<file path="config.mk">
export PLATFORM = asap7
export DESIGN_NAME = hazard_ctrl
export DESIGN_NICKNAME = d
export VERILOG_FILES = /design/src/rtl/hazard_pkg.sv /design/src/rtl/sat_counter.sv /design/src/rtl/hazard_ctrl.sv
export SDC_FILE = /design/constraint.sdc
export NUM_CORES = 1
export LEC_CHECK = 0
export BUFFER_PORTS_ARGS = -buffer_cell BUFx4_ASAP7_75t_R
export CAP_MARGIN = 40
export CORE_ASPECT_RATIO = 0.7
export CORE_UTILIZATION = 60
export CORNER = BC
export CTS_BUF_LIST = BUFx2_ASAP7_75t_R BUFx4_ASAP7_75t_R BUFx8_ASAP7_75t_R
export DETAILED_ROUTE_END_ITERATION = 16
export PLACE_DENSITY_LB_ADDON = 0.05
export SKIP_CTS_REPAIR_TIMING = 1
export SYNTH_ARGS = -nofsm -noshare
export SYNTH_HDL_FRONTEND = slang
export SYNTH_SLANG_ARGS = --single-unit
</file>
<file path="constraint.sdc">
# times in ps, capacitances in fF
create_clock -name clk -period 650 [get_ports clk]
set_clock_uncertainty 10 [all_clocks]
set_input_delay 65 -clock clk [delete_from_list [all_inputs] [get_ports clk]]
set_output_delay 65 -clock clk [all_outputs]
set_load 5 [all_outputs]
</file>
<file path="src/rtl/hazard_pkg.sv">
// Shared types and constants for the pipeline hazard / halt controller.
package hazard_pkg;

  typedef enum logic [1:0] {RUN, DRAIN, HALTED} hz_state_t;

  localparam logic [4:0] REG_ZERO = 5'd0;

endpackage

</file>
<file path="src/rtl/sat_counter.sv">
// Saturating event counter with synchronous clear that wins over increment.
module sat_counter #(
  parameter int W = 32
) (
  input  logic         clk,
  input  logic         rst_n,
  input  logic         clr,
  input  logic         inc,
  output logic [W-1:0] count
);

  always_ff @(posedge clk or negedge rst_n) begin
    if (!rst_n) begin
      count <= '0;
    end else if (clr) begin
      count <= '0;
    end else if (inc && (count != {W{1'b1}})) begin
      count <= count + W'(1);
    end
  end

endmodule

</file>
<file path="src/rtl/hazard_ctrl.sv">
// Pipeline sequencing controller: load-use stalls, taken-branch flushes,
// halt/drain handshake and saturating stall/flush performance counters.
module hazard_ctrl
  import hazard_pkg::*;
#(
  parameter int DRAIN_CYCLES = 4,
  parameter int CNT_W        = 32
) (
  input  logic             clk,
  input  logic             rst_n,
  input  logic             id_valid,
  input  logic [4:0]       id_rs1,
  input  logic [4:0]       id_rs2,
  input  logic             id_uses_rs2,
  input  logic             ex_memread,
  input  logic [4:0]       ex_rd,
  input  logic             mem_branch_taken,
  input  logic             halt_req,
  input  logic             cnt_clr,
  output logic             pc_en,
  output logic             ifid_en,
  output logic             ifid_flush,
  output logic             idex_flush,
  output logic             exmem_flush,
  output logic             halt_ack,
  output logic [CNT_W-1:0] stall_cnt,
  output logic [CNT_W-1:0] flush_cnt
);

  localparam logic [3:0] DRAIN_LOAD = 4'(DRAIN_CYCLES - 1);

  hz_state_t  state;
  logic [3:0] drain_ctr;
  logic       load_use;
  logic       stall_inc;
  logic       flush_inc;

  always_comb begin
    load_use = id_valid && ex_memread && (ex_rd != REG_ZERO) &&
               ((ex_rd == id_rs1) || (id_uses_rs2 && (ex_rd == id_rs2)));
  end

  // A taken branch overrides everything except HALTED, where none can be in flight.
  always_comb begin
    pc_en       = 1'b1;
    ifid_en     = 1'b1;
    ifid_flush  = 1'b0;
    idex_flush  = 1'b0;
    exmem_flush = 1'b0;
    stall_inc   = 1'b0;
    flush_inc   = 1'b0;
    if (!rst_n) begin
      pc_en       = 1'b0;
      ifid_en     = 1'b0;
      ifid_flush  = 1'b1;
      idex_flush  = 1'b1;
      exmem_flush = 1'b1;
    end else if (mem_branch_taken && (state != HALTED)) begin
      ifid_flush  = 1'b1;
      idex_flush  = 1'b1;
      exmem_flush = 1'b1;
      flush_inc   = 1'b1;
    end else begin
      case (state)
        RUN: begin
          if (load_use) begin
            pc_en      = 1'b0;
            ifid_en    = 1'b0;
            idex_flush = 1'b1;
            stall_inc  = 1'b1;
          end
        end
        DRAIN: begin
          pc_en      = 1'b0;
          ifid_flush = 1'b1;
        end
        HALTED: begin
          pc_en      = 1'b0;
          ifid_en    = 1'b0;
          ifid_flush = 1'b1;
          idex_flush = 1'b1;
        end
        default: ;
      endcase
    end
  end

  // Drain keeps counting through a taken branch; the fetched target gets flushed anyway.
  always_ff @(posedge clk or negedge rst_n) begin
    if (!rst_n) begin
      state     <= RUN;
      drain_ctr <= 4'd0;
      halt_ack  <= 1'b0;
    end else begin
      case (state)
        RUN: begin
          if (halt_req) begin
            state     <= DRAIN;
            drain_ctr <= DRAIN_LOAD;
          end
        end
        DRAIN: begin
          if (drain_ctr == 4'd0) begin
            state    <= HALTED;
            halt_ack <= 1'b1;
          end else begin
            drain_ctr <= drain_ctr - 4'd1;
          end
        end
        HALTED: begin
          if (!halt_req) begin
            state    <= RUN;
            halt_ack <= 1'b0;
          end
        end
        default: begin
          state    <= RUN;
          halt_ack <= 1'b0;
        end
      endcase
    end
  end

  sat_counter #(.W(CNT_W)) u_stall_cnt (
    .clk   (clk),
    .rst_n (rst_n),
    .clr   (cnt_clr),
    .inc   (stall_inc),
    .count (stall_cnt)
  );

  sat_counter #(.W(CNT_W)) u_flush_cnt (
    .clk   (clk),
    .rst_n (rst_n),
    .clr   (cnt_clr),
    .inc   (flush_inc),
    .count (flush_cnt)
  );

endmodule

</file>
# After elaboration in Yosys (flattened, before gate mapping)
# Cells that the tools add are included.
[totals]
regBits = 71
latch_bits = 0
mem_bits_rw = 0
romBits = 0
input_bits = 23
wordCells = 72
mem_count = 0
[op_classes]
add_sub_neg = 3
multipliers = 0
div = 0
magnitude_cmp = 0
n_eq_ne = 11
shift = 0
mux = 34
bitwise_logic = 1
reduce_logical = 18
[op_table]
columns = ["cell", "count"]
rows = [
  ["$mux 32", 4],
  ["$add 32x1->32 const B", 2],
  ["$ne 32x32->1 const B", 2],
  ["$mux 1", 19],
  ["$eq 5x5->1", 2],
  ["$ne 2x2->1 const B", 5],
  ["$reduce_and 3->1", 3],
  ["$mux 4", 2],
  ["$pmux 4 s2", 1],
  ["$logic_and 1x1->1", 7],
  ["$mux 2", 3],
  ["$pmux 1 s2", 3],
  ["$pmux 2 s3", 1],
  ["$reduce_bool 2->1", 3],
  ["$reduce_bool 5->1", 1],
  ["$logic_not 4->1", 1],
  ["$sub 4x1->4 const B", 1],
  ["$pmux 1 s3", 1],
  ["$eq 2x1->1 const B", 1],
  ["$eq 2x2->1 const B", 1],
  ["$logic_not 2->1", 1],
  ["$reduce_or 2->1", 1],
  ["$logic_or 1x1->1", 1],
  ["$not 1->1", 1],
]

# Longest topological paths before layout
# Gate-level depths: netlist (run 1).
[depth]
word_depth = 11
ltp_mapped = 9
ltp_nobuf = 6

# Hierarchy
# Synthesis (run 1) repeated with hierarchy kept, for this count alone.
[unflattened]
hier_cells = 503
hier_area_um2 = 69.109
[modules_own_cells]
columns = ["module", "n_inst", "cells_per_inst", "area_each_um2"]
rows = [
  ["sat_counter", 2, 218, 29.816],
  ["hazard_ctrl", 1, 67, 9.477],
]

# Worst setup path after synthesis (run 1)
# OpenSTA, ideal clock, no wires.
[synth_path]
path_type = "input to output"
startpoint = "input port ex_rd[1]"
endpoint = "output port pc_en"
arrival_ps = 195.5
required_time_ps = 575.0
slack_ps = 379.5
path_stages = 6
path_cell_list = "XNOR2x2 > AND5x1 > AO21x1 > NAND2x1 > AO21x1 > OA211x2"
[synth_between]
elab_chain_len = 8
[synth_rtl]
columns = ["element", "line_no", "text"]
rows = [
  ["start, declared", "hazard_ctrl.sv:16", "input logic [4:0] ex_rd,"],
  ["$eq 5x5->1", "hazard_ctrl.sv:40", "((ex_rd == id_rs1) || (id_uses_rs2 && (ex_rd == id_rs2)));"],
  ["$logic_and 1x1->1", "hazard_ctrl.sv:40", ""],
  ["$logic_or 1x1->1", "hazard_ctrl.sv:40", ""],
  ["$logic_and 1x1->1 (*)", "hazard_ctrl.sv:39", "load_use = id_valid && ex_memread && (ex_rd != REG_ZERO) &&"],
  ["$mux 1 (*)", "hazard_ctrl.sv:66", "if (load_use) begin"],
  ["$pmux 1 s2 (*)", "hazard_ctrl.sv:64", "case (state)"],
  ["$mux 1 (*)", "hazard_ctrl.sv:58", "end else if (mem_branch_taken && (state != HALTED)) begin"],
  ["$mux 1 (*)", "hazard_ctrl.sv:52", "if (!rst_n) begin"],
  ["end, declared", "hazard_ctrl.sv:20", "output logic pc_en,"],
]
# Every way passes the cells marked *; elsewhere a longest branch is shown, timed or not.

# Worst setup path in the final report (run 1)
[layout_path]
startpoint = "register u_stall_cnt.count[0]"
endpoint = "register u_stall_cnt.count[15]"
[layout_between]
elab_chain_len = 3
[layout_rtl]
columns = ["element", "line_no", "text"]
rows = [
  ["start, declared", "sat_counter.sv:9", "output logic [W-1:0] count"],
  ["start signal, assigned", "sat_counter.sv:18", "count <= count + W'(1);"],
  ["$add 32x1->32 / $ne 32x32->1 (equally long branches)", "sat_counter.sv:18, sat_counter.sv:17", ""],
  ["$mux 32 / $logic_and 1x1->1 (equally long branches)", "sat_counter.sv:17", "end else if (inc && (count != {W{1'b1}})) begin"],
  ["$mux 32 / $reduce_bool 2->1 (equally long branches)", "-", ""],
]
# Several ways; a longest one is shown, not always the timed one. The select of a mux whose other input is x is not followed.
# A chain may end at the register's enable or synchronous reset.

==> results.txt, run 1 <==
Die ar. = 151 µm²
Worst endpoint required time = 674 ps
Mapped cell area = 63.1 µm²
DP Area = 75.9 µm²
Worst setup slack after placement = 293 ps
IO buf count = 92
Vias in the first global route = 4507
Compound-Gate Fraction of Synth Area = 16.4%
Bufs on Longest Clock Path = 2
Wire per inst = 1.97 µm
Total CTS buffers = 9
Post-synthesis average cell area = 0.139 µm²
Seq pwr share = 38.6%
Ys async rst share = 100%
Top cells by area, synth = DFFASRHQNx1 (43%), INVx1 (5.3%), XNOR2x2 (5.1%)
Post-Layout Cell Count = 677
Reg2reg end = u_stall_cnt.count[15]
Vias per cell = 7.24
Standby leakage power = 40.3 nW
Drt total wl = 1.33 mm
Number of core rows = 31
Xor/xnor share of the synthesized area = 5.08%
Pint = 188 µW
Critical Path Fanout Max = 18
TritonCTS clock tree = done
MaxCap Viol Count = 0
Sw Ratio = 38.5%
Logic pwr share = 26.9%
Global routing M4 resource utilization = 4.86%
Setup WS post-layout = 328 ps
Slew headroom = 47.2%
Hpwl dp = 998 µm
Placed cells = 660
Clock Power Share = 34.5%
Clock Sinks = 71
GR Util M3 = 20.8%
Pwr/cell area = 3930 mW/mm²
Final Slew Violations = 0
Worst-Skew Late Latency = 47 ps
Crit. End Element = register
Arrival time worst endpoint = 346 ps
Hold Crit Class = input port to asynchronous set/reset pin
DRC = 0
Final Critical Period = 322 ps
FF-to-FF path depth = 7
Initial DRC Count = 223
Startpoint class of the critical path = register
Final core utilization = 75.9%
Final Net Count = 633
R2R setup slack = 328 ps
Routing usage on M2 = 26.2%
Cell variety after synth = 37
First-pass GRT wire length = 2.17 mm
Seq/Total Area, Yosys = 42.7%
Worst vdd ir = 1.38 mV
Die height = 10.6 µm
Area leader, netlist = DFFASRHQNx1
Global route hottest layer = M2
Post-synthesis adder-cell area fraction = 0%
Htree depth = 3
Critical path type = register to register
Post-route ant nets = 0
RePlAce Congestion = 0.607
Hold WS = 21.6 ps
Reg clk slew, reported paths = 17 ps
Main synth FF type = DFFASRHQNx1
# setup viols final = 0
Largest net degree at the start of global routing = 77
Worst-Margin Slew = 169 ps
Share of post-route cells with drive strength above 1 = 32.0%
Fin. Hold Viols = 0
Most frequent cell after synthesis = INVx1
# diodes = 0
Final Total Pwr = 305 µW
Boundary Pins = 93
First-pass iteration count of the detailed router = 4
P&R area growth vs syn = 22.9%
YS warnings = 1
Setup TNS Final = 0 ps
Final instance area = 77.6 µm²
Top post-synthesis cells by count = INVx1 (76), DFFASRHQNx1 (71), AO21x1 (30), OR3x1 (30), AND3x1 (29)
Overflow after GRT = 0
GR Util All Layers = 11.1%
Initial Util = 61.8%
P_sw = 117 µW
Unrepaired setup endpoints after global routing = no
Die Wd = 14.3 µm
Via count = 4899
Top achievable clock speed = 3.10 GHz
Largest family of logic cells by synthesized area = simple AND/OR/NAND/NOR gates
Root Driver = BUFx4
Core footprint = 102 µm²
Synth Instances = 453
Crit share post-route = 49.6%
Simple-gate share of the synthesized area = 27.8%
FF+latch count, synth = 71
Reg2reg start = u_stall_cnt.count[0]
Synth top area share = 42.7%
Status = completed
cells in the final DEF, fill, tap and decap left out, types with 3 or more instances in the layout:
| cell type | netlist | layout |
|---|---|---|
| OR3x1 | 30 | 30 |
| DFFASRHQNx1 | 71 | 71 |
| AND3x1 | 29 | 29 |
| AOI21x1 | 9 | 9 |
| OA211x2 | 12 | 12 |
| OR2x2 | 12 | 12 |
| INVx1 | 76 | 76 |
| OAI21x1 | 9 | 9 |
| OA21x2 | 9 | 9 |
| AOI211x1 | 8 | 8 |
| OR4x1 | 25 | 25 |
| AOI221x1 | 4 | 4 |
| NOR2x1 | 21 | 21 |
| XNOR2x2 | 20 | 20 |
| BUFx4 | 0 | 101 |
| TIEHIx1 | 1 | 71 |
| AND2x2 | 19 | 19 |
| AND4x1 | 6 | 6 |
| NAND2x1 | 12 | 12 |
| OR2x4 | 3 | 3 |
| INVx2 | 0 | 3 |
| AO21x1 | 30 | 30 |
| OR5x1 | 6 | 6 |
| NOR3x1 | 6 | 6 |
cell families (layout without fill, tap and decap cells):
group / count (synthesis) / count (layout)
AO/OA/AOI/OAI: 87 / 87
XOR/XNOR: 20 / 20
buffers and inverters: 94 / 186
flip-flops: 71 / 71
other: 1 / 71
AND/OR/NAND/NOR: 180 / 180
registers in the layout, indices dropped and copies added (netlist names):
name,flops
u_flush_cnt.count,32
u_stall_cnt.count,32
drain_ctr,4
state,2
halt_ack,1
layer usage:
layer | vias up | routed length, µm
M7 | - | 0
M6 | 0 | 0
M5 | 0 | 31
M4 | 55 | 189
M3 | 425 | 614
M2 | 2626 | 497
M1 | 1793 | -
final cells by class:
cell class	instances	area [µm²]
inverters	76	3.32
flip-flops and latches	71	26.9
multi-input cells	287	31.1
clock buffers	10	1.09
repair buffers	94	9.83
clock inverters	6	0.423
well taps	62	1.81
tie cells	71	3.11
fillers	556	24.6
worst max-delay path by stage:
stage / from / endpoint / slack [ps] / cells past startpoint
2_1_floorplan: ex_rd[1] / pc_en / 380 / 6
3_5_place_dp: rst_n / u_stall_cnt.count[22] / 293 / 6
3_3_place_gp: rst_n / u_stall_cnt.count[22] / 298 / 6
4_1_cts: u_stall_cnt.count[0] / u_stall_cnt.count[20] / 304 / 6
5_1_grt: u_stall_cnt.count[0] / u_stall_cnt.count[15] / 322 / 7
6_report: u_stall_cnt.count[0] / u_stall_cnt.count[15] / 328 / 7
power by group through the flow:
stage / logic [mW] / clock network [mW] / registers [mW]
after global routing: 0.0856 / 0.111 / 0.118
after CTS: 0.0817 / 0.106 / 0.118
after global placement: 0.0801 / 0 / 0.120
after detailed placement: 0.0815 / 0 / 0.120
after floorplan: 0.0717 / 0 / 0.113
final: 0.0819 / 0.105 / 0.118
worst max-delay path, cell delays in order (launching register included):
cell and delay, ps:
DFFASRHQNx1 55, OR4x2 42, OR3x1 43, OR3x2 39
AND3x1 40, BUFx10 34, NAND2x1 15, AND3x2 23
Note: power is estimated with default switching activity, not from simulation.
==> run 2: changes to the inputs <==
Settings changed: CORE_UTILIZATION 60 to 52.
Clock period 650 ps to 295 ps, I/O delays scaled along.
==> results.txt, run 2 (synthesis gave the netlist of run 1 again) <==
Status = completed
P_sw = 260 µW
Root Driver = BUFx4
Worst vdd ir = 4.14 mV
Pwr/cell area = 8910 mW/mm²
Most common cell after layout, fill and taps aside = BUFx4
Fin. Hold Viols = 0
Core footprint = 117 µm²
DRC = 0
Die height = 11.2 µm
Initial DRC Count = 181
Seq pwr share = 35.3%
Vias in the first global route = 4416
Htree depth = 3
Critical Path Fanout Max = 9
Bufs on Longest Clock Path = 2
Slew headroom = 70.3%
Sw Ratio = 36.7%
Final Net Count = 653
Number of core rows = 33
Worst-Margin Slew = 95.0 ps
Wire per inst = 1.91 µm
Reg clk slew, reported paths = 18 ps
Via count = 4896
Worst endpoint required time = 318 ps
Total CTS buffers = 9
First-pass GRT wire length = 2.14 mm
# diodes = 0
Final Slew Violations = 0
Wl on M2 = 516 µm
R2R setup slack = 21 ps
Arrival time worst endpoint = 296 ps
Vias per cell = 6.98
Pint = 449 µW
Standby leakage power = 42.6 nW
Worst-Skew Late Latency = 48 ps
Critical path type = register to register
Hpwl dp = 1.02 mm
Drt total wl = 1.34 mm
Final Critical Period = 274 ps
Final Total Pwr = 710 µW
First-pass iteration count of the detailed router = 3
Boundary Pins = 93
Hold Crit Class = input port to register
Hold WS = 5.90 ps
Crit. End Element = register
Crit share post-route = 92.8%
GR Util All Layers = 9.70%
TritonCTS clock tree = done
Largest net degree at the start of global routing = 57
Initial Util = 54.0%
M3 WL = 581 µm
Logic pwr share = 28.1%
Clock Sinks = 71
RePlAce Congestion = 0.589
M4 WL post-DR = 207 µm
Post-route ant nets = 0
Clock Power Share = 36.5%
IO buf count = 92
Startpoint class of the critical path = register
Biggest regs = u_flush_cnt.count: 32 flops, u_stall_cnt.count: 32 flops, drain_ctr: 4 flops
MaxCap Viol Count = 0
Top achievable clock speed = 3.65 GHz
Die ar. = 170 µm²
P&R area growth vs syn = 26.2%
Overflow after GRT = 0
Unrepaired setup endpoints after global routing = no
Die Wd = 15.2 µm
Most frequent cells in the layout = BUFx4 (101), INVx1 (76), DFFASRHQNx1 (71), TIEHIx1 (71)
Share of post-route cells with drive strength above 1 = 34.2%
# setup viols final = 0
Uppermost routed layer = M5
Setup TNS Final = 0 ps
[run 2: layout make-up]
type	count	area, µm²
clock buffer	12	1.44
clock inverter	4	0.321
fill	656	37.3
inverter	76	3.32
multi-input combinational	287	31.1
sequential	71	26.9
tap	66	1.92
tie	71	3.11
timing repair buffer	114	11.5
[run 2: final timing paths]
path,start,to,depth (start not counted)
setup / recovery,u_stall_cnt.count[3],u_stall_cnt.count[22],7
hold / removal,halt_req,halt_ack,3
setup reg to reg,u_stall_cnt.count[3],u_stall_cnt.count[22],7
hold reg to reg,drain_ctr[2],drain_ctr[2],1
max in group asynchronous,rst_n,u_flush_cnt.count[16],5
min in group asynchronous,rst_n,halt_ack,4
[run 2: metrics by stage]
stage | area, µm² | std cells | worst slack [ps] | util, %
after floorplan | 66.2 | 523 | 34.3 | -
after global placement | 77.1 | 678 | 32.7 | 66.0
after detailed placement | 77.4 | 679 | 30.1 | 66.2
after CTS | 79.2 | 695 | 25.3 | 67.7
after global routing | 79.6 | 701 | 14.1 | 68.1
final | 79.6 | 701 | 21.2 | 68.1
[run 2: per-layer routing]
layer  vias up  global-route usage (%)
M5           0                    2.12
M1        1833                       -
M4          49                    5.41
M3         382                    16.9
M6           0                       0
M7           -                       0
M2        2632                    23.6
[run 2: power groups by stage]
stage                     sequential (mW)  combinational, mW  clock (mW)
after floorplan                     0.250              0.158           0
after detailed placement            0.257              0.197           0
after global placement              0.256              0.193           0
final                               0.251              0.199       0.259
after CTS                           0.251              0.197       0.264
after global routing                0.252              0.207       0.274
[run 2: worst max-delay path, stage by stage, from the launching register on]
cell and delay [ps]:
DFFASRHQNx1 51, OR4x2 42, OR3x1 28, BUFx3 22, NOR2x1 31, AND2x2 26, AND3x1 24, OA211x2 22
==> run 3: changes to the inputs <==
Settings changed: CELL_PAD_IN_SITES_DETAIL_PLACEMENT from default to 2, CELL_PAD_IN_SITES_GLOBAL_PLACEMENT from default to 2, CORE_UTILIZATION 52 to 34.
==> results.txt, run 3 (synthesis gave the netlist of run 1 again) <==
Status = completed
Worst endpoint required time = 320 ps
Via count = 4948
Critical path type = register to register
Root Driver = BUFx4
Unrepaired setup endpoints after global routing = no
Pwr/cell area = 8480 mW/mm²
Number of core rows = 41
Most frequent cells in the layout = BUFx4 (101), INVx1 (76), DFFASRHQNx1 (71), TIEHIx1 (71)
Standby leakage power = 42.2 nW
Setup TNS Final = 0 ps
Vias per cell = 6.89
Worst-Margin Slew = 65.3 ps
Biggest regs = u_flush_cnt.count: 32 flops, u_stall_cnt.count: 32 flops, drain_ctr: 4 flops
Top achievable clock speed = 3.78 GHz
Final Net Count = 654
DP Area = 77.9 µm²
MaxCap Viol Count = 0
Slew headroom = 79.6%
Die height = 13.4 µm
Arrival time worst endpoint = 289 ps
Drt total wl = 1.62 mm
DRC = 0
Worst vdd ir = 3.07 mV
Initial Util = 35.1%
Core footprint = 180 µm²
Most common cell after layout, fill and taps aside = BUFx4
Wire per inst = 2.25 µm
Total CTS buffers = 9
Die Wd = 18.3 µm
Vias in the first global route = 4719
Crit. End Element = register
Reg clk slew, reported paths = 18 ps
Post-Layout Cell Count = 718
Largest net degree at the start of global routing = 48
First-pass GRT wire length = 2.55 mm
Overflow after GRT = 0
Clock Sinks = 71
First-pass iteration count of the detailed router = 2
Final Total Pwr = 677 µW
# setup viols final = 0
Crit share post-route = 89.6%
Hold Crit Class = input port to register
TritonCTS clock tree = done
GR Util All Layers = 8.07%
Fin. Hold Viols = 0
Share of post-route cells with drive strength above 1 = 34.3%
# diodes = 0
Critical Path Fanout Max = 8
IO buf count = 92
Htree depth = 3
Initial DRC Count = 63
Hpwl dp = 1.23 mm
Worst-Skew Late Latency = 49 ps
Final Critical Period = 264 ps
Final instance area = 79.8 µm²
Startpoint class of the critical path = register
Boundary Pins = 93
RePlAce Congestion = 0.559
Placed cells = 696
Die ar. = 245 µm²
Bufs on Longest Clock Path = 2
Final Slew Violations = 0
Post-route ant nets = 0
P&R area growth vs syn = 26.5%
-- run 3: cell types whose count changed in the layout (fill, tap and decap cells not counted) --
cell    before  now
INVx2        1    2
BUFx2        6    7
BUFx6f       1    0
INVx5        1    0
INVx3        1    2
INVx4        1    2
BUFx3       14   16
BUFx8        3    0
-- run 3: cell type report --
class | count | area [µm²]
fill | 1169 | 100
multi-input combinational | 287 | 31.1
sequential | 71 | 26.9
timing repair buffer | 115 | 11.5
inverter | 76 | 3.32
tie | 71 | 3.11
tap | 82 | 2.39
clock buffer | 10 | 0.991
clock inverter | 6 | 0.437
-- run 3: routing by layer --
| layer | vias to the layer above | wire length (µm) | track usage, % | part of all wire [%] |
|---|---|---|---|---|
| M4 | 52 | 115 | 3.40 | 7.1 |
| M3 | 231 | 692 | 13.7 | 43 |
| M6 | 0 | 0 | 0 | 0 |
| M7 | - | 0 | 0 | 0 |
| M2 | 2830 | 775 | 21.0 | 48 |
| M5 | 0 | 34 | 1.71 | 2.1 |
| M1 | 1835 | - | - | - |
-- run 3: worst paths after layout --
check	startpoint	to	slack, ps	cells past startpoint
min	halt_req	halt_ack	5	3
max in group asynchronous	rst_n	u_flush_cnt.count[16]	212	5
max reg2reg	u_stall_cnt.count[2]	u_stall_cnt.count[22]	31	7
min in group asynchronous	rst_n	u_flush_cnt.count[0]	13	4
max	u_stall_cnt.count[2]	u_stall_cnt.count[22]	31	7
min reg2reg	drain_ctr[2]	drain_ctr[2]	32	1
-- run 3: power breakdown --
part	switching [mW]	internal [mW]	total, mW
sequential	0.0150	0.231	0.246
clock	0.139	0.0869	0.226
combinational	0.113	0.0925	0.205
total	0.267	0.410	0.677
-- run 3: critical path: stages, from the launching register on --
cell	delay, ps
DFFASRHQNx1	53
OR4x2	42
OR3x1	30
BUFx3	22
NOR2x1	22
AND2x2	23
AND3x1	24
OA211x2	22
-- run 3: metrics by stage --
| stage | utilization (%) | worst slack [ps] | hold WS (ps) |
|---|---|---|---|
| 6_report | 44.3 | 30.7 | 4.85 |
| 5_1_grt | 44.3 | 21.9 | 1.73 |
| 4_1_cts | 44.1 | 32.7 | -27.6 |
| 3_5_place_dp | 43.3 | 35.3 | 27.4 |
| 3_3_place_gp | 43.1 | 39.9 | 27.7 |
| 2_1_floorplan | - | 34.3 | 2.60 |
